This design was run with modified .lib files in place of the original ASAP7 PDK's. Gate delays, capacitances and power were changed (see the excerpt below), so these are not the results of the original ASAP7. The PDK's .lef, .gds and wire RC files are unchanged.

===== config.mk =====
export PLATFORM = asap7
export DESIGN_NAME = round_timer_ctrl
export DESIGN_NICKNAME = d
export VERILOG_FILES = /design/src/rtl/round_ctrl_pkg.sv /design/src/rtl/btn_edge_det.sv /design/src/rtl/round_timer_ctrl.sv
export SDC_FILE = /design/constraint.sdc
export NUM_CORES = 1
export LEC_CHECK = 0
export ABC_AREA = 1
export BC_NLDM_LIB_FILES = /design/modified/asap7sc7p5t_AO_RVT_FF_nldm_211120.lib /design/modified/asap7sc7p5t_INVBUF_RVT_FF_nldm_220122.lib /design/modified/asap7sc7p5t_OA_RVT_FF_nldm_211120.lib /design/modified/asap7sc7p5t_SIMPLE_RVT_FF_nldm_211120.lib /design/modified/asap7sc7p5t_SEQ_RVT_FF_nldm_220123.lib
export BUFFER_PORTS_ARGS = -buffer_cell BUFx2_ASAP7_75t_R
export CORE_MARGIN = 1
export CORE_UTILIZATION = 56
export CORNER = BC
export DETAILED_ROUTE_END_ITERATION = 10
export HOLD_SLACK_MARGIN = 6.0
export PLACE_DENSITY = 0.87
export SLEW_MARGIN = 20
export SYNTH_ARGS = -nofsm -noshare
export SYNTH_HDL_FRONTEND = slang
export SYNTH_HIERARCHICAL = 1
export SYNTH_MINIMUM_KEEP_SIZE = 0
export SYNTH_SLANG_ARGS = --single-unit

===== constraint.sdc =====
# times in ps, capacitances in fF
create_clock -name clk_10H -period 130 [get_ports clk_10H]
set_input_delay 0 -clock clk_10H [delete_from_list [all_inputs] [get_ports clk_10H]]
set_output_delay 0 -clock clk_10H [all_outputs]
set_load 0.5 [all_outputs]

===== src/rtl/round_ctrl_pkg.sv =====
// Shared types and constants for the round timer controller: FSM state
// encodings and the score saturation ceiling.
package round_ctrl_pkg;

  typedef enum logic [2:0] {
    ST_IDLE  = 3'd0,
    ST_READY = 3'd1,
    ST_RUN   = 3'd2,
    ST_PAUSE = 3'd3,
    ST_END   = 3'd4,
    ST_OVER  = 3'd5
  } state_e;

  localparam logic [6:0] SCORE_MAX = 7'd99;

endpackage


===== src/rtl/btn_edge_det.sv =====
// One-flop rising-edge detector for level-sensitive game buttons; the pulse
// is combinational and is consumed by the next clock edge.
module btn_edge_det (
  input  logic clk_10H,
  input  logic reset,
  input  logic btn,
  output logic rise
);

  logic btn_prev;

  // NOTE: sequential state uses non-blocking assignments so every flop
  // samples the pre-edge values, independent of block ordering.
  always_ff @(posedge clk_10H or negedge reset) begin
    if (!reset) btn_prev <= 1'b0;
    else        btn_prev <= btn;
  end

  assign rise = btn & ~btn_prev;

endmodule


===== src/rtl/round_timer_ctrl.sv =====
// Game round controller: sequences READY/RUN/END phases over NUM_ROUNDS
// rounds, keeps a saturating score. Optional pause via ROUND_TIMER_PAUSE_EN.
module round_timer_ctrl
  import round_ctrl_pkg::*;
#(
  parameter logic [6:0] ROUND_LIMIT = 7'd50,
  parameter int         READY_TICKS = 10,
  parameter int         NUM_ROUNDS  = 3
) (
  input  logic       clk_10H,
  input  logic       reset,
  input  logic       start,
  input  logic       pause,
  input  logic       hit,
  input  logic [6:0] timer_count,
  output logic       timer_run,
  output logic [2:0] state_out,
  output logic [3:0] round_num,
  output logic [6:0] score,
  output logic       time_up,
  output logic       game_over
);

  localparam int         CNT_W      = (READY_TICKS > 1) ? $clog2(READY_TICKS) : 1;
  localparam logic [3:0] LAST_ROUND = 4'(NUM_ROUNDS - 1);

  state_e             state, next_state;
  logic [CNT_W-1:0]   ready_cnt;
  logic               start_edge, pause_edge;
  logic               cnt_load, clr_game, score_inc, round_inc;

  btn_edge_det u_start_edge (
    .clk_10H (clk_10H),
    .reset   (reset),
    .btn     (start),
    .rise    (start_edge)
  );

  btn_edge_det u_pause_edge (
    .clk_10H (clk_10H),
    .reset   (reset),
    .btn     (pause),
    .rise    (pause_edge)
  );

`ifndef ROUND_TIMER_PAUSE_EN
  logic unused_pause_edge;
  assign unused_pause_edge = pause_edge;
`endif

  always_ff @(posedge clk_10H or negedge reset) begin
    if (!reset) state <= ST_IDLE;
    else        state <= next_state;
  end

  // NOTE: every signal written here gets a default first, so no path can
  // leave one unassigned and infer a latch.
  always_comb begin
    next_state = state;
    cnt_load   = 1'b0;
    clr_game   = 1'b0;
    score_inc  = 1'b0;
    round_inc  = 1'b0;
    case (state)
      ST_IDLE, ST_OVER: begin
        if (start_edge) begin
          next_state = ST_READY;
          cnt_load   = 1'b1;
          clr_game   = 1'b1;
        end
      end
      ST_READY: begin
        if (ready_cnt == '0) next_state = ST_RUN;
      end
      ST_RUN: begin
        // A hit in the same cycle as a timeout or pause still counts.
        score_inc = hit;
        if (timer_count == ROUND_LIMIT) next_state = ST_END;
`ifdef ROUND_TIMER_PAUSE_EN
        else if (pause_edge)            next_state = ST_PAUSE;
`endif
      end
`ifdef ROUND_TIMER_PAUSE_EN
      ST_PAUSE: begin
        if (pause_edge) begin
          next_state = ST_READY;
          cnt_load   = 1'b1;
        end
      end
`endif
      ST_END: begin
        if (round_num == LAST_ROUND) begin
          next_state = ST_OVER;
        end else begin
          next_state = ST_READY;
          cnt_load   = 1'b1;
          round_inc  = 1'b1;
        end
      end
      default: next_state = ST_IDLE;
    endcase
  end

  // Outputs are registered from next_state so they line up with state_out.
  always_ff @(posedge clk_10H or negedge reset) begin
    if (!reset) begin
      ready_cnt <= '0;
      score     <= '0;
      round_num <= '0;
      timer_run <= 1'b0;
      time_up   <= 1'b0;
      game_over <= 1'b0;
    end else begin
      if (cnt_load)
        ready_cnt <= CNT_W'(READY_TICKS - 1);
      else if (state == ST_READY && ready_cnt != '0)
        ready_cnt <= ready_cnt - CNT_W'(1);

      if (clr_game)
        score <= '0;
      else if (score_inc && score != SCORE_MAX)
        score <= score + 7'd1;

      if (clr_game)       round_num <= '0;
      else if (round_inc) round_num <= round_num + 4'd1;

      timer_run <= (next_state == ST_RUN);
      time_up   <= (next_state == ST_END);
      game_over <= (next_state == ST_OVER);
    end
  end

  assign state_out = state;

endmodule


===== asap7_excerpts/config.mk =====
# Some lines of asap7/config.mk
# A value set with ?= is a default, which the design's own settings replace.
export DONT_USE_CELLS          = *x1p*_ASAP7* *xp*_ASAP7*
export DONT_USE_CELLS          += SDF* ICG*
export IO_PLACER_H             ?= M4
export IO_PLACER_V             ?= M5
export MIN_ROUTING_LAYER       ?= M2
export MIN_CLK_ROUTING_LAYER   ?= M4
export MAX_ROUTING_LAYER       ?= M7

===== asap7_excerpts/tech.lef =====
# Some lines of asap7/lef/asap7_tech_1x_201209.lef
LAYER M2
  TYPE ROUTING ;
  DIRECTION HORIZONTAL ;
  WIDTH 0.018 ;
  PITCH 0.045 0.036 ;
END M2
LAYER M3
  TYPE ROUTING ;
  DIRECTION VERTICAL ;
  PITCH 0.036 ;
  WIDTH 0.018 ;
END M3
LAYER M4
  TYPE ROUTING ;
  DIRECTION HORIZONTAL ;
  PITCH 0.048 ;
  WIDTH 0.024 ;
END M4
LAYER M5
  TYPE ROUTING ;
  DIRECTION VERTICAL ;
  PITCH 0.048 ;
  WIDTH 0.024 ;
END M5
LAYER M6
  TYPE ROUTING ;
  DIRECTION HORIZONTAL ;
  PITCH 0.064 ;
  WIDTH 0.032 ;
END M6
LAYER M7
  TYPE ROUTING ;
  DIRECTION VERTICAL ;
  PITCH 0.064 ;
  WIDTH 0.032 ;
  TYPE ROUTING ;
  DIRECTION VERTICAL ;
END M7
# Some lines of asap7/lef/asap7sc7p5t_28_R_1x_220121a.lef
SITE asap7sc7p5t
  CLASS CORE ;
  SIZE 0.054 BY 0.270 ;
END asap7sc7p5t

===== asap7_excerpts/setRC.tcl =====
# Some lines of asap7/setRC.tcl
# kohm/um and fF/um, for estimates until the routed wires are extracted.
set_layer_rc -layer M2 -resistance 4.62311E-02 -capacitance 1.84542E-01
set_layer_rc -layer M3 -resistance 3.63251E-02 -capacitance 1.53955E-01
set_layer_rc -layer M4 -resistance 2.03083E-02 -capacitance 1.89434E-01
set_layer_rc -layer M5 -resistance 1.93005E-02 -capacitance 1.71593E-01
set_layer_rc -layer M6 -resistance 1.18619E-02 -capacitance 1.76146E-01
set_layer_rc -layer M7 -resistance 1.25311E-02 -capacitance 1.47030E-01
set_wire_rc -signal -resistance 3.23151E-02 -capacitance 1.73323E-01
set_wire_rc -clock -resistance 5.13971E-02 -capacitance 1.44549E-01

===== asap7_excerpts/modified/cells.lib =====
/* Modified .lib (not the original ASAP7 values) */
/* Excerpt of the modified library that the flow read. It holds, for a selection of cell families,
   the type with the most total area after synthesis of run 1. It also covers part of the worst
   setup path after synthesis of run 1. Delay tables are given for some arcs of that path, cut to
   the rows and columns near its slews and loads. Of an arc's conditions, only those that set its
   delay on the path are kept. Further tables are examples, with their first few index points only.
   Units and nominal conditions, the same in each file, are given once. Other cells, attributes and
   tables are omitted. */
/* /design/modified/asap7sc7p5t_AO_RVT_FF_nldm_211120.lib (modified) */
library (asap7sc7p5t_AO_RVT_FF_nldm_211120) {
  delay_model : table_lookup;
  capacitive_load_unit (1,ff);
  leakage_power_unit : "1pW";
  time_unit : "1ps";
  voltage_unit : "1V";
  nom_voltage : 0.77;
  lu_table_template (delay_template_7x7_x1) {
    variable_1 : input_net_transition;
    variable_2 : total_output_net_capacitance;
  }
  power_lut_template (power_template_7x7_x1) {
    variable_1 : input_transition_time;
    variable_2 : total_output_net_capacitance;
  }
  cell (AO21x1_ASAP7_75t_R) {
    area : 0.08748;
    leakage_power () {
      value : 92.6771;
    }
    pin (Y) {
      direction : output;
      function : "(A1 * A2) + (B)";
      internal_power () {
        related_pin : "B";
        when : "(!A1 * !A2)";
        rise_power (power_template_7x7_x1) {
          index_1 ("5, 10, 20");
          index_2 ("0.72, 1.44, 2.88");
          values ( \
            "0.143247, 0.149986, 0.155831", \
            "0.136369, 0.141915, 0.147964", \
            "0.132342, 0.137369, 0.143757" \
          );
        }
      }
    }
    pin (A1) {
      direction : input;
      capacitance : 0.713009;
    }
    pin (A2) {
      direction : input;
      capacitance : 0.729299;
    }
    pin (B) {
      direction : input;
      capacitance : 0.729632;
    }
  }
  cell (AOI21x1_ASAP7_75t_R) {
    area : 0.11664;
    pin (Y) {
      direction : output;
      function : "(!A1 * !B) + (!A2 * !B)";
      timing () {
        related_pin : "B";
        timing_sense : negative_unate;
        timing_type : combinational;
        when : "(A1 * !A2)";
        cell_rise (delay_template_7x7_x1) {
          index_1 ("5, 10");
          index_2 ("0.36, 0.72, 1.44");
          values ( \
            "3.35694, 3.86287, 4.82985", \
            "4.10552, 4.61274, 5.59093" \
          );
        }
      }
    }
    pin (A1) {
      direction : input;
      capacitance : 1.42576;
    }
    pin (A2) {
      direction : input;
      capacitance : 1.25324;
    }
    pin (B) {
      direction : input;
      capacitance : 1.42786;
    }
  }
}
/* /design/modified/asap7sc7p5t_INVBUF_RVT_FF_nldm_220122.lib (modified) */
library (asap7sc7p5t_INVBUF_RVT_FF_nldm_211120) {
  lu_table_template (delay_template_7x7_x1) {
    variable_1 : input_net_transition;
    variable_2 : total_output_net_capacitance;
  }
  cell (BUFx12f_ASAP7_75t_R) {
    area : 0.26244;
    pin (Y) {
      direction : output;
      function : "A";
      timing () {
        related_pin : "A";
        timing_sense : positive_unate;
        timing_type : combinational;
        cell_fall (delay_template_7x7_x1) {
          index_1 ("5, 10, 20");
          index_2 ("5.76, 11.52, 23.04");
          values ( \
            "9.43404, 10.7792, 13.0234", \
            "10.6682, 12.0143, 14.2756", \
            "12.9858, 14.3423, 16.617" \
          );
        }
      }
    }
    pin (A) {
      direction : input;
      capacitance : 2.31556;
    }
  }
  cell (BUFx6f_ASAP7_75t_R) {
    area : 0.1458;
    leakage_power () {
      value : 333.99;
    }
    pin (Y) {
      direction : output;
      function : "A";
    }
    pin (A) {
      direction : input;
      capacitance : 1.18651;
    }
  }
  cell (INVx1_ASAP7_75t_R) {
    area : 0.04374;
    leakage_power () {
      value : 28.0499;
    }
    pin (Y) {
      direction : output;
      function : "!A";
      timing () {
        related_pin : "A";
        timing_sense : negative_unate;
        timing_type : combinational;
        cell_fall (delay_template_7x7_x1) {
          index_1 ("5, 10, 20");
          index_2 ("0.72, 1.44");
          values ( \
            "3.66098, 4.97546", \
            "4.61014, 6.19063", \
            "5.80429, 7.92496" \
          );
        }
      }
    }
    pin (A) {
      direction : input;
      capacitance : 0.724739;
    }
  }
}
/* /design/modified/asap7sc7p5t_OA_RVT_FF_nldm_211120.lib (modified) */
library (asap7sc7p5t_OA_RVT_FF_nldm_211120) {
  lu_table_template (delay_template_7x7_x1) {
    variable_1 : input_net_transition;
    variable_2 : total_output_net_capacitance;
  }
  cell (OA21x2_ASAP7_75t_R) {
    area : 0.10206;
    leakage_power () {
      value : 145.623;
    }
    pin (Y) {
      direction : output;
      function : "(A1 * B) + (A2 * B)";
      timing () {
        related_pin : "A1";
        timing_sense : positive_unate;
        timing_type : combinational;
        cell_rise (delay_template_7x7_x1) {
          index_1 ("5, 10, 20");
          index_2 ("1.44, 2.88");
          values ( \
            "13.5709, 15.7666", \
            "14.839, 17.0352", \
            "17.2702, 19.4438" \
          );
        }
      }
    }
    pin (A1) {
      direction : input;
      capacitance : 0.69256;
    }
    pin (A2) {
      direction : input;
      capacitance : 0.726309;
    }
    pin (B) {
      direction : input;
      capacitance : 0.71268;
    }
  }
}
/* /design/modified/asap7sc7p5t_SIMPLE_RVT_FF_nldm_211120.lib (modified) */
library (asap7sc7p5t_SIMPLE_RVT_FF_nldm_250407) {
  lu_table_template (delay_template_7x7) {
    variable_1 : input_net_transition;
    variable_2 : total_output_net_capacitance;
  }
  power_lut_template (power_template_7x7) {
    variable_1 : input_transition_time;
    variable_2 : total_output_net_capacitance;
  }
  cell (AND2x2_ASAP7_75t_R) {
    area : 0.08748;
    cell_leakage_power : 76.7672;
    leakage_power () {
      value : 76.7672;
    }
    pin (Y) {
      direction : output;
      function : "(A * B)";
      timing () {
        related_pin : "A";
        timing_sense : positive_unate;
        timing_type : combinational;
        cell_rise (delay_template_7x7) {
          index_1 ("5, 10, 20");
          index_2 ("1.44, 2.88");
          values ( \
            "12.021, 14.0794", \
            "12.8234, 14.8798", \
            "14.2554, 16.3227" \
          );
        }
      }
    }
    pin (A) {
      direction : input;
      capacitance : 0.650356;
    }
    pin (B) {
      direction : input;
      capacitance : 0.663563;
    }
  }
  cell (NAND2x1_ASAP7_75t_R) {
    area : 0.08748;
    cell_leakage_power : 62.7996;
    leakage_power () {
      value : 62.7996;
    }
    pin (Y) {
      direction : output;
      function : "(!A) + (!B)";
    }
    pin (A) {
      direction : input;
      capacitance : 0.863184;
    }
    pin (B) {
      direction : input;
      capacitance : 0.86444;
    }
  }
  cell (NAND2x2_ASAP7_75t_R) {
    area : 0.1458;
    pin (Y) {
      direction : output;
      function : "(!A) + (!B)";
      timing () {
        related_pin : "A";
        timing_sense : negative_unate;
        timing_type : combinational;
        cell_rise (delay_template_7x7) {
          index_1 ("5, 10, 20, 40");
          index_2 ("1.44, 2.88, 5.76");
          values ( \
            "5.54561, 6.99831, 9.81814", \
            "6.73101, 8.19252, 11.0303", \
            "8.80214, 10.5515, 13.5122", \
            "11.7917, 14.0416, 17.9023" \
          );
        }
      }
    }
    pin (A) {
      direction : input;
      capacitance : 1.67927;
    }
    pin (B) {
      direction : input;
      capacitance : 1.77741;
    }
  }
  cell (NOR2x1_ASAP7_75t_R) {
    area : 0.08748;
    cell_leakage_power : 67.4332;
    leakage_power () {
      value : 67.4332;
    }
    pin (Y) {
      direction : output;
      function : "(!A * !B)";
      timing () {
        related_pin : "A";
        timing_sense : negative_unate;
        timing_type : combinational;
        cell_rise (delay_template_7x7) {
          index_1 ("5, 10, 20");
          index_2 ("0.72, 1.44, 2.88");
          values ( \
            "4.05001, 5.1776, 7.38302", \
            "4.77748, 5.94106, 8.15752", \
            "5.7147, 7.10201, 9.56484" \
          );
        }
      }
      internal_power () {
        related_pin : "B";
        rise_power (power_template_7x7) {
          index_1 ("5, 10, 20");
          index_2 ("0.72, 1.44");
          values ( \
            "0.909132, 0.930142", \
            "0.885773, 0.903196", \
            "0.881645, 0.890485" \
          );
        }
      }
    }
    pin (A) {
      direction : input;
      capacitance : 1.10033;
    }
    pin (B) {
      direction : input;
      capacitance : 1.11523;
    }
  }
  cell (OR4x1_ASAP7_75t_R) {
    area : 0.10206;
    cell_leakage_power : 99.0206;
    leakage_power () {
      value : 99.0206;
    }
    pin (Y) {
      direction : output;
      function : "(A) + (B) + (C) + (D)";
      timing () {
        related_pin : "A";
        timing_sense : positive_unate;
        timing_type : combinational;
        cell_rise (delay_template_7x7) {
          index_1 ("5, 10, 20");
          index_2 ("0.72, 1.44, 2.88");
          values ( \
            "8.05528, 9.71848, 12.8377", \
            "9.20624, 10.8714, 13.9998", \
            "10.7928, 12.4912, 15.6462" \
          );
        }
      }
    }
    pin (A) {
      direction : input;
      capacitance : 0.538683;
    }
    pin (B) {
      direction : input;
      capacitance : 0.503189;
    }
    pin (C) {
      direction : input;
      capacitance : 0.502114;
    }
    pin (D) {
      direction : input;
      capacitance : 0.516963;
    }
  }
  cell (TIEHIx1_ASAP7_75t_R) {
    area : 0.04374;
    cell_leakage_power : 0.795658;
    leakage_power () {
      value : 0.795658;
    }
    pin (H) {
      direction : output;
      function : "1";
    }
  }
  cell (XOR2x2_ASAP7_75t_R) {
    area : 0.16038;
    cell_leakage_power : 164.029;
    leakage_power () {
      value : 164.029;
    }
    pin (Y) {
      direction : output;
      function : "(A * !B) + (!A * B)";
      timing () {
        related_pin : "A";
        timing_sense : non_unate;
        timing_type : combinational;
        cell_rise (delay_template_7x7) {
          index_1 ("5, 10");
          index_2 ("1.44, 2.88");
          values ( \
            "15.7255, 17.4855", \
            "16.7244, 18.4872" \
          );
        }
      }
    }
    pin (A) {
      direction : input;
      capacitance : 0.806619;
    }
    pin (B) {
      direction : input;
      capacitance : 0.876209;
    }
  }
}
/* /design/modified/asap7sc7p5t_SEQ_RVT_FF_nldm_220123.lib (modified) */
library (asap7sc7p5t_SEQ_RVT_FF_nldm_220123) {
  lu_table_template (delay_template_7x7) {
    variable_1 : input_net_transition;
    variable_2 : total_output_net_capacitance;
  }
  power_lut_template (passive_power_template_7x1) {
    variable_1 : input_transition_time;
  }
  cell (DFFASRHQNx1_ASAP7_75t_R) {
    area : 0.37908;
    leakage_power () {
      value : 156.35;
    }
    pin (QN) {
      direction : output;
      function : "IQN";
      timing () {
        related_pin : "CLK";
        timing_sense : non_unate;
        timing_type : rising_edge;
        cell_fall (delay_template_7x7) {
          index_1 ("5, 10");
          index_2 ("1.44, 2.88, 5.76, 11.52");
          values ( \
            "21.4336, 24.781, 29.8866, 38.1206", \
            "22.2483, 25.5961, 30.7002, 38.9339" \
          );
        }
      }
    }
    pin (CLK) {
      direction : input;
      capacitance : 0.427679;
      internal_power () {
        when : "(!D * !RESETN * !SETN * !QN)";
        rise_power (passive_power_template_7x1) {
          index_1 ("5, 10");
          values ( \
            "0.471645, 0.464821" \
          );
        }
      }
    }
    pin (D) {
      direction : input;
      capacitance : 0.529915;
    }
    pin (RESETN) {
      direction : input;
      capacitance : 0.682473;
    }
    pin (SETN) {
      direction : input;
      capacitance : 0.989791;
    }
    ff (IQN,IQNN) {
      clear : "!SETN";
      clocked_on : "CLK";
      next_state : "!D";
      preset : "!RESETN";
    }
  }
}

(results with the modified .lib)
Cells and area after synthesis of run 1, for the excerpt's cell types
Instances and area: DFFASRHQNx1 (number 21, area of all instances 7.961 um^2); NOR2x1 (number 26, area of all instances 2.274 um^2); AO21x1 (number 15, area of all instances 1.312 um^2); INVx1 (number 28, area of all instances 1.225 um^2); NAND2x1 (number 12, area of all instances 1.050 um^2); AOI21x1 (number 7, area of all instances 0.816 um^2); XOR2x2 (number 3, area of all instances 0.481 um^2); AND2x2 (number 5, area of all instances 0.437 um^2); BUFx6f (number 2, area of all instances 0.292 um^2); NAND2x2 (number 2, area of all instances 0.292 um^2); BUFx12f (number 1, area of all instances 0.262 um^2); OA21x2 (number 2, area of all instances 0.204 um^2); OR4x1 (number 1, area of all instances 0.102 um^2); TIEHIx1 (number 2, area of all instances 0.087 um^2); types not in the excerpt (11) (number 26, area of all instances 3.208 um^2); all cells (number 153, area of all instances 20.004 um^2).

Cell delays on the worst setup path before layout of run 1
OpenSTA, ideal clock, no wires.

Path kind: reg-to-reg. Clock arrival at the launching flip-flop: 0.0 ps.

Arcs: DFFASRHQNx1 (timing arc CLK -> QN, transitions rise -> fall, slew at the input 0.0 ps, load 4.99 fF, arc delay 27.7 ps); NAND2x2 (timing arc A -> Y, transitions fall -> rise, slew at the input 19.5 ps, load 4.32 fF, arc delay 11.9 ps); INVx1 (timing arc A -> Y, transitions rise -> fall, slew at the input 14.6 ps, load 0.86 fF, arc delay 5.5 ps); NAND2x1 (timing arc B -> Y, transitions fall -> rise, slew at the input 6.4 ps, load 1.25 fF, arc delay 5.9 ps); AOI21x1 (timing arc A2 -> Y, transitions rise -> fall, slew at the input 9.2 ps, load 6.70 fF, arc delay 9.7 ps); BUFx12f (timing arc A -> Y, transitions fall -> fall, slew at the input 17.3 ps, load 10.74 fF, arc delay 13.5 ps); AO21x1 (timing arc B -> Y, transitions fall -> fall, slew at the input 7.1 ps, load 1.42 fF, arc delay 9.0 ps); AOI21x1 (timing arc B -> Y, transitions fall -> rise, slew at the input 5.4 ps, load 0.53 fF, arc delay 3.7 ps).

Arrival: 86.9 ps. Required time: 122.3 ps. Setup slack: 35.4 ps.

(results with the modified .lib)
==> results of run 1 <==
-- path summary, 6_finish.rpt --
kind                                 to  slack, ps
min                            score[0]          9
max                        round_num[2]         20
max in group asynchronous      score[4]        110
min in group asynchronous  ready_cnt[2]         10
max reg2reg                round_num[2]         20
min reg2reg                    score[2]         23
-- report_power, final --
part	internal, uW	switching [uW]	leakage [uW]
clock	59.2	67.0	0.000223
combinational	258	218	0.0108
sequential	346	58.5	0.00182
total	663	344	0.0128
-- layout make-up --
cell class,instances,area (sq um)
clock buffers,4,0.292
fillers,187,8.79
inverters,34,1.62
multi-input cells,91,9.64
flip-flops and latches,21,7.96
well taps,42,1.22
tie cells,21,0.919
repair buffers,44,3.24
-- worst max-delay path: stages (launching register included) --
cell	delay, ps
DFFASRHQNx1	33
NAND2x2	12
INVx1	6
NAND2x1	6
AOI21x1	13
BUFx3	17
AO21x1	9
NOR2x1	4
-- synth_stat cells, types with 3 or more instances --
cell / number
AOI21x1: 7
NOR3x1: 3
XOR2x2: 3
DFFASRHQNx1: 21
AO21x1: 15
AOI211x1: 4
AND2x2: 5
NAND3x1: 4
INVx2: 5
NAND2x1: 12
NOR2x1: 26
INVx1: 28
-- per-stage QoR --
stage	utilization	power (uW)	std cells
global route	0.739	1040	257
floorplan	-	830	172
global placement	0.698	870	238
detailed placement	0.698	877	238
CTS	0.739	1010	257
finish	0.739	1010	257
-- layer usage --
metal / up-vias / global-route usage / routed length, um / share of wire
M1: 570 / - / - / -
M2: 763 / 0.146 / 127 / 0.37
M3: 57 / 0.160 / 175 / 0.50
M4: 24 / 0.0205 / 23 / 0.066
M5: 0 / 0.0295 / 20 / 0.058
M6: 0 / 0 / 0 / 0
M7: - / 0 / 0 / 0
-- cell usage in the layout (no fill, tap or decap) --
| cell | count |
|---|---|
| AND2x2 | 5 |
| DFFASRHQNx1 | 21 |
| NAND2x2 | 2 |
| AO22x1 | 1 |
| OR4x1 | 1 |
| AND3x1 | 2 |
| NAND3x1 | 4 |
| NOR2x1 | 26 |
| OA21x2 | 2 |
| XOR2x2 | 3 |
| INVx5 | 1 |
| BUFx2 | 46 |
| AOI211x1 | 4 |
| AO21x1 | 15 |
| INVx1 | 28 |
| AOI22x1 | 2 |
| AO21x2 | 1 |
| NOR2x2 | 1 |
| NOR3x1 | 3 |
| BUFx3 | 2 |
| AOI21x1 | 7 |
| INVx2 | 5 |
| TIEHIx1 | 21 |
| NAND2x1 | 12 |
-- sequential cells by signal, indices dropped and copies added (netlist names) --
name / count
game_over: 1
ready_cnt: 4
round_num: 4
score: 7
state_out: 3
time_up: 1
u_start_edge/btn_prev: 1
-- cell families (layout without fill, tap and decap cells) --
logic type	Yosys count	in the layout	share of synthesized area
flip-flops	21	21	0.398
other	2	21	0.00437
AO/OA/AOI/OAI	32	32	0.178
buffers and inverters	39	82	0.116
AND/OR/NAND/NOR	56	56	0.280
XOR/XNOR	3	3	0.0241
-- what timing repair did --
item / CTS / global route
setup buffers: 0 / 0
endpoints found under the hold margin: 34 / 0
hold buffers: 15 / 0
==> flow_metrics.py, run 1 <==
metrics = {
    "cells_and_area": {
        "antenna_cells": 0,
        "final_nets": 228,
        "finalInstanceArea_sq_um": 24.9,
        "area_delta_synth_final_pct": 24.4,
        "drive_above_1_share": 0.316,
    },
    "logic_synthesis": {
        "synth-main-ff-cell": "DFFASRHQNx1",
        "ys_types": 25,
        "ys_top_cells_by_area": "DFFASRHQNx1 40%, NOR2x1 11%, AO21x1 6.6%",
        "synthArstFlopShare": 1.00,
        "syn-cell-area_sq_um": 20.0,
        "ys_warn_count": 33,
        "ys_seq_area_frac": 0.398,
        "yosysTopAreaCell": "DFFASRHQNx1",
        "avgSynthCellArea_sq_um": 0.131,
        "synthCells": 153,
        "yosys_register_bits": 21,
        "synth_top_area_share": 0.398,
    },
    "die": {
        "ios": 29,
        "start_util": 0.594,
        "placementRows": 21,
        "core_area_sq_um": 33.7,
        "die_height_um": 7.98,
        "dieArea_sq_um": 63.6,
        "die_x_um": 7.98,
    },
    "clock_tree": {
        "cts_tree": "done",
        "clock-sinks": 21,
        "root_buffer": "BUFx2",
        "path_clk_slew_ps": 18,
        "cts_buffer_depth": 2,
        "htreeDepth": 1,
        "cts_resized": 0,
        "cts_buffers": 3,
        "clk_latency_ps": 26,
    },
    "route": {
        "drt.antenna.violating_nets": 0,
        "routed_wl_um": 347,
        "drcViolationCount": 0,
        "avgRoutedWirePerCell_um": 1.35,
        "vias": 1414,
        "first_iter_violations": 34,
        "firstDrtPassIters": 2,
        "viasPerCell": 5.50,
    },
    "global_routing": {
        "grt_overflow_total": 0,
        "grt_usage": 0.0727,
        "grt_max_degree": 22,
        "grt_pass1_wl_um": 576,
        "grt_pass1_vias": 1385,
    },
    "sta": {
        "worst_pin_slew_ps": 45.9,
        "period_share": 0.843,
        "hold_viol": 0,
        "slew_viol_final": 0,
        "fmax_mhz": 9120,
        "rsz0062_at_grt": "no",
        "holdWs_ps": 8.65,
        "fin_skew_ps": 2.25,
        "setup_viol": 0,
        "fin_setup_tns_ps": 0,
        "timing.final.ws_setup_ps": 20.4,
        "relSlewSlack": 0.857,
        "period_minus_slack_ps": 110,
    },
    "flow_run": {
        "drv_cap": 0,
    },
    "place": {
        "dp_hpwl_um": 273,
        "portBuffers": 27,
        "dpl_cell_area_sq_um": 23.5,
        "gp_congestion": 0.484,
        "pre_cts_ws_ps": 23.0,
    },
    "worst_setup_path": {
        "path_max_fanout": 10,
        "arrival_ps": 128,
        "worst-setup-path-type": "reg -> reg",
        "required_ps": 148,
        "worstReg2RegStart": "state_out[2]",
        "end_kind": "flip-flop",
        "start_kind": "flip-flop",
        "reg2reg_depth": 7,
        "critPathLaunch": "state_out[2]",
    },
    "pwr": {
        "vdd_ir_drop_max_v": 0.00913,
        "p_leak_uw": 0.0128,
        "pwr_density_cell_nw_per_um2": 40500,
    },
    "min_path": {
        "holdPathStages": 6,
        "hp-class": "in -> reg",
        "hp-start": "hit",
    },
    "outcome": {
        "status": "finished clean",
    },
}
Note: power is estimated with default switching activity, not from simulation.
==> run 2: changes to the inputs <==
CORE_UTILIZATION = 50   (was 56)
PLACE_DENSITY = 0.83   (was 0.87)
clock period = 97 ps   (was 130 ps; I/O delays follow)
(results with the modified .lib)
==> run 2 against run 1 <==
  * Sequential share of layout area shrank 1.8 points
  * The run now ends with negative setup slack unresolved
  * Routed wire length shrank 2.9%
  * Critical path type unchanged
  * Sequential power grew 32%
==> flow_metrics.py, run 2 (synthesized netlist as in run 1, its figures left out) <==
metrics = {
    "die": {
        "ios": 29,
        "core_area_sq_um": 38.9,
        "dieArea_sq_um": 69.3,
        "start_util": 0.514,
        "placementRows": 23,
        "die_height_um": 8.33,
        "die_x_um": 8.33,
    },
    "global_routing": {
        "grt_max_degree": 22,
        "grt_pass1_vias": 1438,
        "grt_overflow_total": 0,
        "grt_usage": 0.0635,
        "grt_pass1_wl_um": 566,
    },
    "min_path": {
        "min_to": "state_out[1]",
        "holdPathStages": 5,
        "hp-start": "timer_count[0]",
        "hp-class": "in -> reg",
    },
    "route": {
        "avgRoutedWirePerCell_um": 1.23,
        "drcViolationCount": 0,
        "firstDrtPassIters": 2,
        "first_iter_violations": 29,
        "drt.antenna.violating_nets": 0,
        "viasPerCell": 5.22,
        "routed_wl_um": 337,
        "vias": 1430,
    },
    "worst_setup_path": {
        "arrival_ps": 115,
        "crit_chain": "INVx5 > NOR2x1 > NAND2x2 > AOI21x1 > BUFx6f > AO21x1 > AOI21x1",
        "slowest_stage": "DFFASRHQNx1",
        "worstReg2RegStart": "state_out[1]",
        "start_kind": "flip-flop",
        "end_kind": "flip-flop",
        "r2r-end": "round_num[0]",
        "rrSetupSlack_ps": -0.04,
        "cp_common_cell": "AOI21x1",
        "cpPeakStageDelay_ps": 33,
        "required_ps": 115,
        "cp_top_family": "flip-flops",
        "worst-setup-path-type": "reg -> reg",
        "crit_buf_inv": 2,
        "reg2reg_depth": 7,
        "path_max_fanout": 7,
    },
    "cells_and_area": {
        "area_delta_synth_final_pct": 31.9,
        "finalInstanceArea_sq_um": 26.4,
        "antenna_cells": 0,
        "largest_reg_flops": 7,
        "layout_commonest_cell": "BUFx2",
        "final_cell_mix": "45 x BUFx2, 28 x INVx1, 26 x NOR2x1",
        "fill_cells": 212,
        "final_nets": 241,
        "fin_util": 0.678,
        "largestRegisters": "score: 7 flops, ready_cnt: 4 flops, round_num: 4 flops",
        "drive_above_1_share": 0.360,
        "regMostFlops": "score",
    },
    "clock_tree": {
        "clock-sinks": 21,
        "cts_buffers": 3,
        "root_buffer": "BUFx2",
        "cts_tree": "done",
        "cts_buffer_depth": 2,
        "htreeDepth": 1,
        "clk_latency_ps": 25,
        "path_clk_slew_ps": 18,
    },
    "sta": {
        "period_share": 1.00,
        "setup_viol": 1,
        "period_minus_slack_ps": 97.0,
        "fin_skew_ps": 1.64,
        "hold_viol": 0,
        "timing.final.ws_setup_ps": -0.0428,
        "slew_viol_final": 0,
        "fmax_mhz": 10300,
        "relSlewSlack": 0.857,
        "rsz0062_at_grt": "yes",
        "worst_pin_slew_ps": 45.9,
    },
    "pwr": {
        "vdd_ir_drop_max_v": 0.0149,
        "pwr_density_cell_nw_per_um2": 55200,
        "power.total_uw": 1460,
        "p_leak_uw": 0.0151,
    },
    "flow_run": {
        "drv_cap": 0,
    },
    "outcome": {
        "violations": "negative setup slack",
        "status": "finished with violations",
    },
    "place": {
        "dpl_cell_area_sq_um": 24.7,
        "portBuffers": 27,
        "gp_congestion": 0.489,
        "pre_cts_ws_ps": 1.43,
        "dp_hpwl_um": 260,
    },
}
## run 2: stage by stage
step | hold WS (ps) | instances | setup TNS [ps]
after floorplan | -8.96 | 172 | 0
after global placement | 4.50 | 253 | 0
after detailed placement | 4.60 | 253 | 0
after CTS | 6.27 | 272 | 0
after global routing | 6.65 | 274 | -14.3
final | 6.39 | 274 | -0.0428
## run 2: per-layer routing
| metal | routed length, um | share of wire | global-route usage |
|---|---|---|---|
| M6 | 0 | 0 | 0 |
| M5 | 15 | 0.045 | 0.0243 |
| M4 | 24 | 0.071 | 0.0189 |
| M7 | 0 | 0 | 0 |
| M2 | 127 | 0.38 | 0.135 |
| M3 | 170 | 0.50 | 0.131 |
## run 2: power breakdown
part / total [uW] / internal (uW) / switching (uW)
Clock: 169 / 79.3 / 89.8
Sequential: 534 / 464 / 69.5
Combinational: 753 / 437 / 317
Total: 1460 / 980 / 476
## run 2: timing repair
action	CTS	global route
gates resized for setup	0	2
setup buffers	1	2
endpoints found under the setup margin	1	13
hold buffers	14	0
pin swaps	0	0
hold endpoints to repair	34	0
## run 2: worst reg2reg max path, stage delays in order (launching register included)
cell and delay [ps]:
DFFASRHQNx1 33, INVx5 7, NOR2x1 6, NAND2x2 7, AOI21x1 10, BUFx6f 15
AO21x1 9, AOI21x1 4
## run 2: worst max path at each step
stage                       from      endpoint  slack [ps]  depth (start not counted)
finish              state_out[1]  round_num[0]       -0.04                          7
global route        state_out[1]  ready_cnt[1]          -3                          8
CTS                 state_out[1]  round_num[0]         0.9                          7
detailed placement  state_out[1]  ready_cnt[1]           1                          8
global placement    state_out[1]  round_num[0]           2                          7
floorplan           state_out[0]      score[4]           2                          7
## run 2: layout make-up
cell class,instances,area (sq um),share of cell area
inverters,34,1.62,0.0613
well taps,46,1.34,0.0508
clock buffers,4,0.292,0.0110
tie cells,21,0.919,0.0348
repair buffers,57,4.56,0.173
flip-flops and latches,21,7.96,0.302
multi-input cells,91,9.70,0.367
==> run 3: changes to the inputs <==
PLACE_DENSITY = 0.77   (was 0.83)
(results with the modified .lib)
==> run 3 against run 2 <==
  * The flow now finishes without violations
  * Core utilization decreased by 0.79 points
  * Final cell count is 1.1% lower
  * Routed wire length up 2.1%
  * Sequential cell count unchanged
  * Highest routed layer unchanged
  * Power is essentially flat
  * Clock-buffer cell count stayed put
==> flow_metrics.py, run 3 (synthesized netlist as in run 1, its figures left out) <==
metrics = {
    "outcome": {
        "status": "finished clean",
    },
    "sta": {
        "timing.final.ws_setup_ps": 1.56,
        "holdWs_ps": 7.55,
        "slew_viol_final": 0,
        "worst_pin_slew_ps": 47.4,
        "rsz0062_at_grt": "yes",
        "fin_skew_ps": 1.79,
        "relSlewSlack": 0.852,
        "setup_viol": 0,
        "period_minus_slack_ps": 95.4,
        "period_share": 0.984,
        "hold_viol": 0,
        "fmax_mhz": 10500,
    },
    "place": {
        "dp_hpwl_um": 273,
        "pre_cts_ws_ps": 2.08,
        "portBuffers": 27,
        "gp_congestion": 0.507,
    },
    "clock_tree": {
        "htreeDepth": 1,
        "clock-sinks": 21,
        "root_buffer": "BUFx2",
        "cts_buffers": 3,
        "cts_tree": "done",
        "clk_latency_ps": 25,
        "path_clk_slew_ps": 18,
        "cts_buffer_depth": 2,
    },
    "route": {
        "first_iter_violations": 19,
        "drcViolationCount": 0,
        "drt.antenna.violating_nets": 0,
        "vias": 1445,
        "viasPerCell": 5.33,
        "avgRoutedWirePerCell_um": 1.27,
        "firstDrtPassIters": 2,
        "routed_wl_um": 344,
    },
    "worst_setup_path": {
        "path_max_fanout": 4,
        "worst-setup-path-type": "reg -> reg",
        "worstReg2RegStart": "state_out[1]",
        "arrival_ps": 114,
        "r2r-end": "ready_cnt[1]",
        "crit_chain": "NAND2x1 > NOR2x1 > INVx1 > AO21x2 > INVx2 > NOR2x1 > INVx2 > NOR2x1",
        "rrSetupSlack_ps": 2,
        "slowest_stage": "DFFASRHQNx1",
        "critPathLaunch": "state_out[1]",
        "required_ps": 116,
        "cp_common_cell": "NOR2x1",
        "reg2reg_depth": 8,
        "critical_path.endpoint": "ready_cnt[1]",
        "cpPeakStageDelay_ps": 32,
        "start_kind": "flip-flop",
        "end_kind": "flip-flop",
    },
    "cells_and_area": {
        "drive_above_1_share": 0.356,
        "area_delta_synth_final_pct": 30.4,
        "layout_commonest_cell": "BUFx2",
        "largest_reg_flops": 7,
        "final_cell_mix": "44 x BUFx2, 28 x INVx1, 25 x NOR2x1",
        "regMostFlops": "score",
        "largestRegisters": "score: 7 flops, ready_cnt: 4 flops, round_num: 4 flops",
        "fin_util": 0.671,
        "antenna_cells": 0,
        "final_nets": 238,
    },
    "die": {
        "placementRows": 23,
        "start_util": 0.514,
        "core_area_sq_um": 38.9,
        "ios": 29,
        "die_height_um": 8.33,
        "dieArea_sq_um": 69.3,
        "die_x_um": 8.33,
    },
    "pwr": {
        "power.total_uw": 1460,
        "vdd_ir_drop_max_v": 0.0175,
        "pwr_density_cell_nw_per_um2": 55800,
        "p_leak_uw": 0.0147,
    },
    "min_path": {
        "hp-class": "in -> reg",
    },
    "global_routing": {
        "grt_pass1_wl_um": 591,
        "grt_overflow_total": 0,
        "grt_pass1_vias": 1439,
        "grt_max_degree": 22,
        "grt_usage": 0.0664,
    },
    "flow_run": {
        "drv_cap": 0,
    },
}
-- run 3: cell count changes in the layout (fill, tap and decap cells not counted), sizes merged --
cell  before  now
BUF       61   58
-- run 3: worst min path at each step --
stage                     slack [ps]            from                     to  cells after the start
final                              8             hit               score[0]                      6
after floorplan                   -9           reset              game_over                      0
after CTS                          7  timer_count[0]           state_out[1]                      5
after detailed placement           5           start  u_start_edge/btn_prev                      1
after global routing               7  timer_count[0]           state_out[1]                      5
after global placement             4           start  u_start_edge/btn_prev                      1
-- run 3: critical path: cells and delay by family (launching register included) --
family	cells	cell delay [ps]
AOI/OAI and AO/OA	1	8
buffers and inverters	3	18
DFF	1	32
and+or+nand+nor	4	30
-- run 3: per-layer routing --
metal	routed length, um	global-route usage	vias to the layer above
M6	0	0	0
M1	-	-	590
M7	0	0	-
M5	13	0.0237	0
M2	126	0.142	759
M3	175	0.141	75
M4	28	0.0171	21
-- run 3: metrics by stage --
step | area (sq um) | std cells | setup TNS, ps
floorplan | 20.8 | 172 | 0
CTS | 25.6 | 267 | 0
detailed placement | 24.4 | 250 | 0
finish | 26.1 | 271 | 0
global placement | 24.4 | 250 | 0
global route | 26.1 | 271 | -5.18
-- run 3: final cells by class --
| cell class | instances | area (sq um) |
|---|---|---|
| clock buffers | 4 | 0.292 |
| fillers | 204 | 12.8 |
| inverters | 34 | 1.62 |
| multi-input cells | 91 | 9.75 |
| flip-flops and latches | 21 | 7.96 |
| well taps | 46 | 1.34 |
| tie cells | 21 | 0.919 |
| repair buffers | 54 | 4.20 |
-- run 3: timing repair --
action | in CTS | in global routing
hold endpoints to repair | 34 | 0
setup endpoints to repair | 0 | 11
hold buffers | 13 | 0
setup buffers | 0 | 4
gates resized for setup | 0 | 2
-- run 3: where the power goes --
part | leakage [uW] | switching [uW] | internal (uW)
Clock | 0.000223 | 87.4 | 79.3
Combinational | 0.0127 | 328 | 433
Sequential | 0.00182 | 62.9 | 464
Total | 0.0147 | 479 | 976
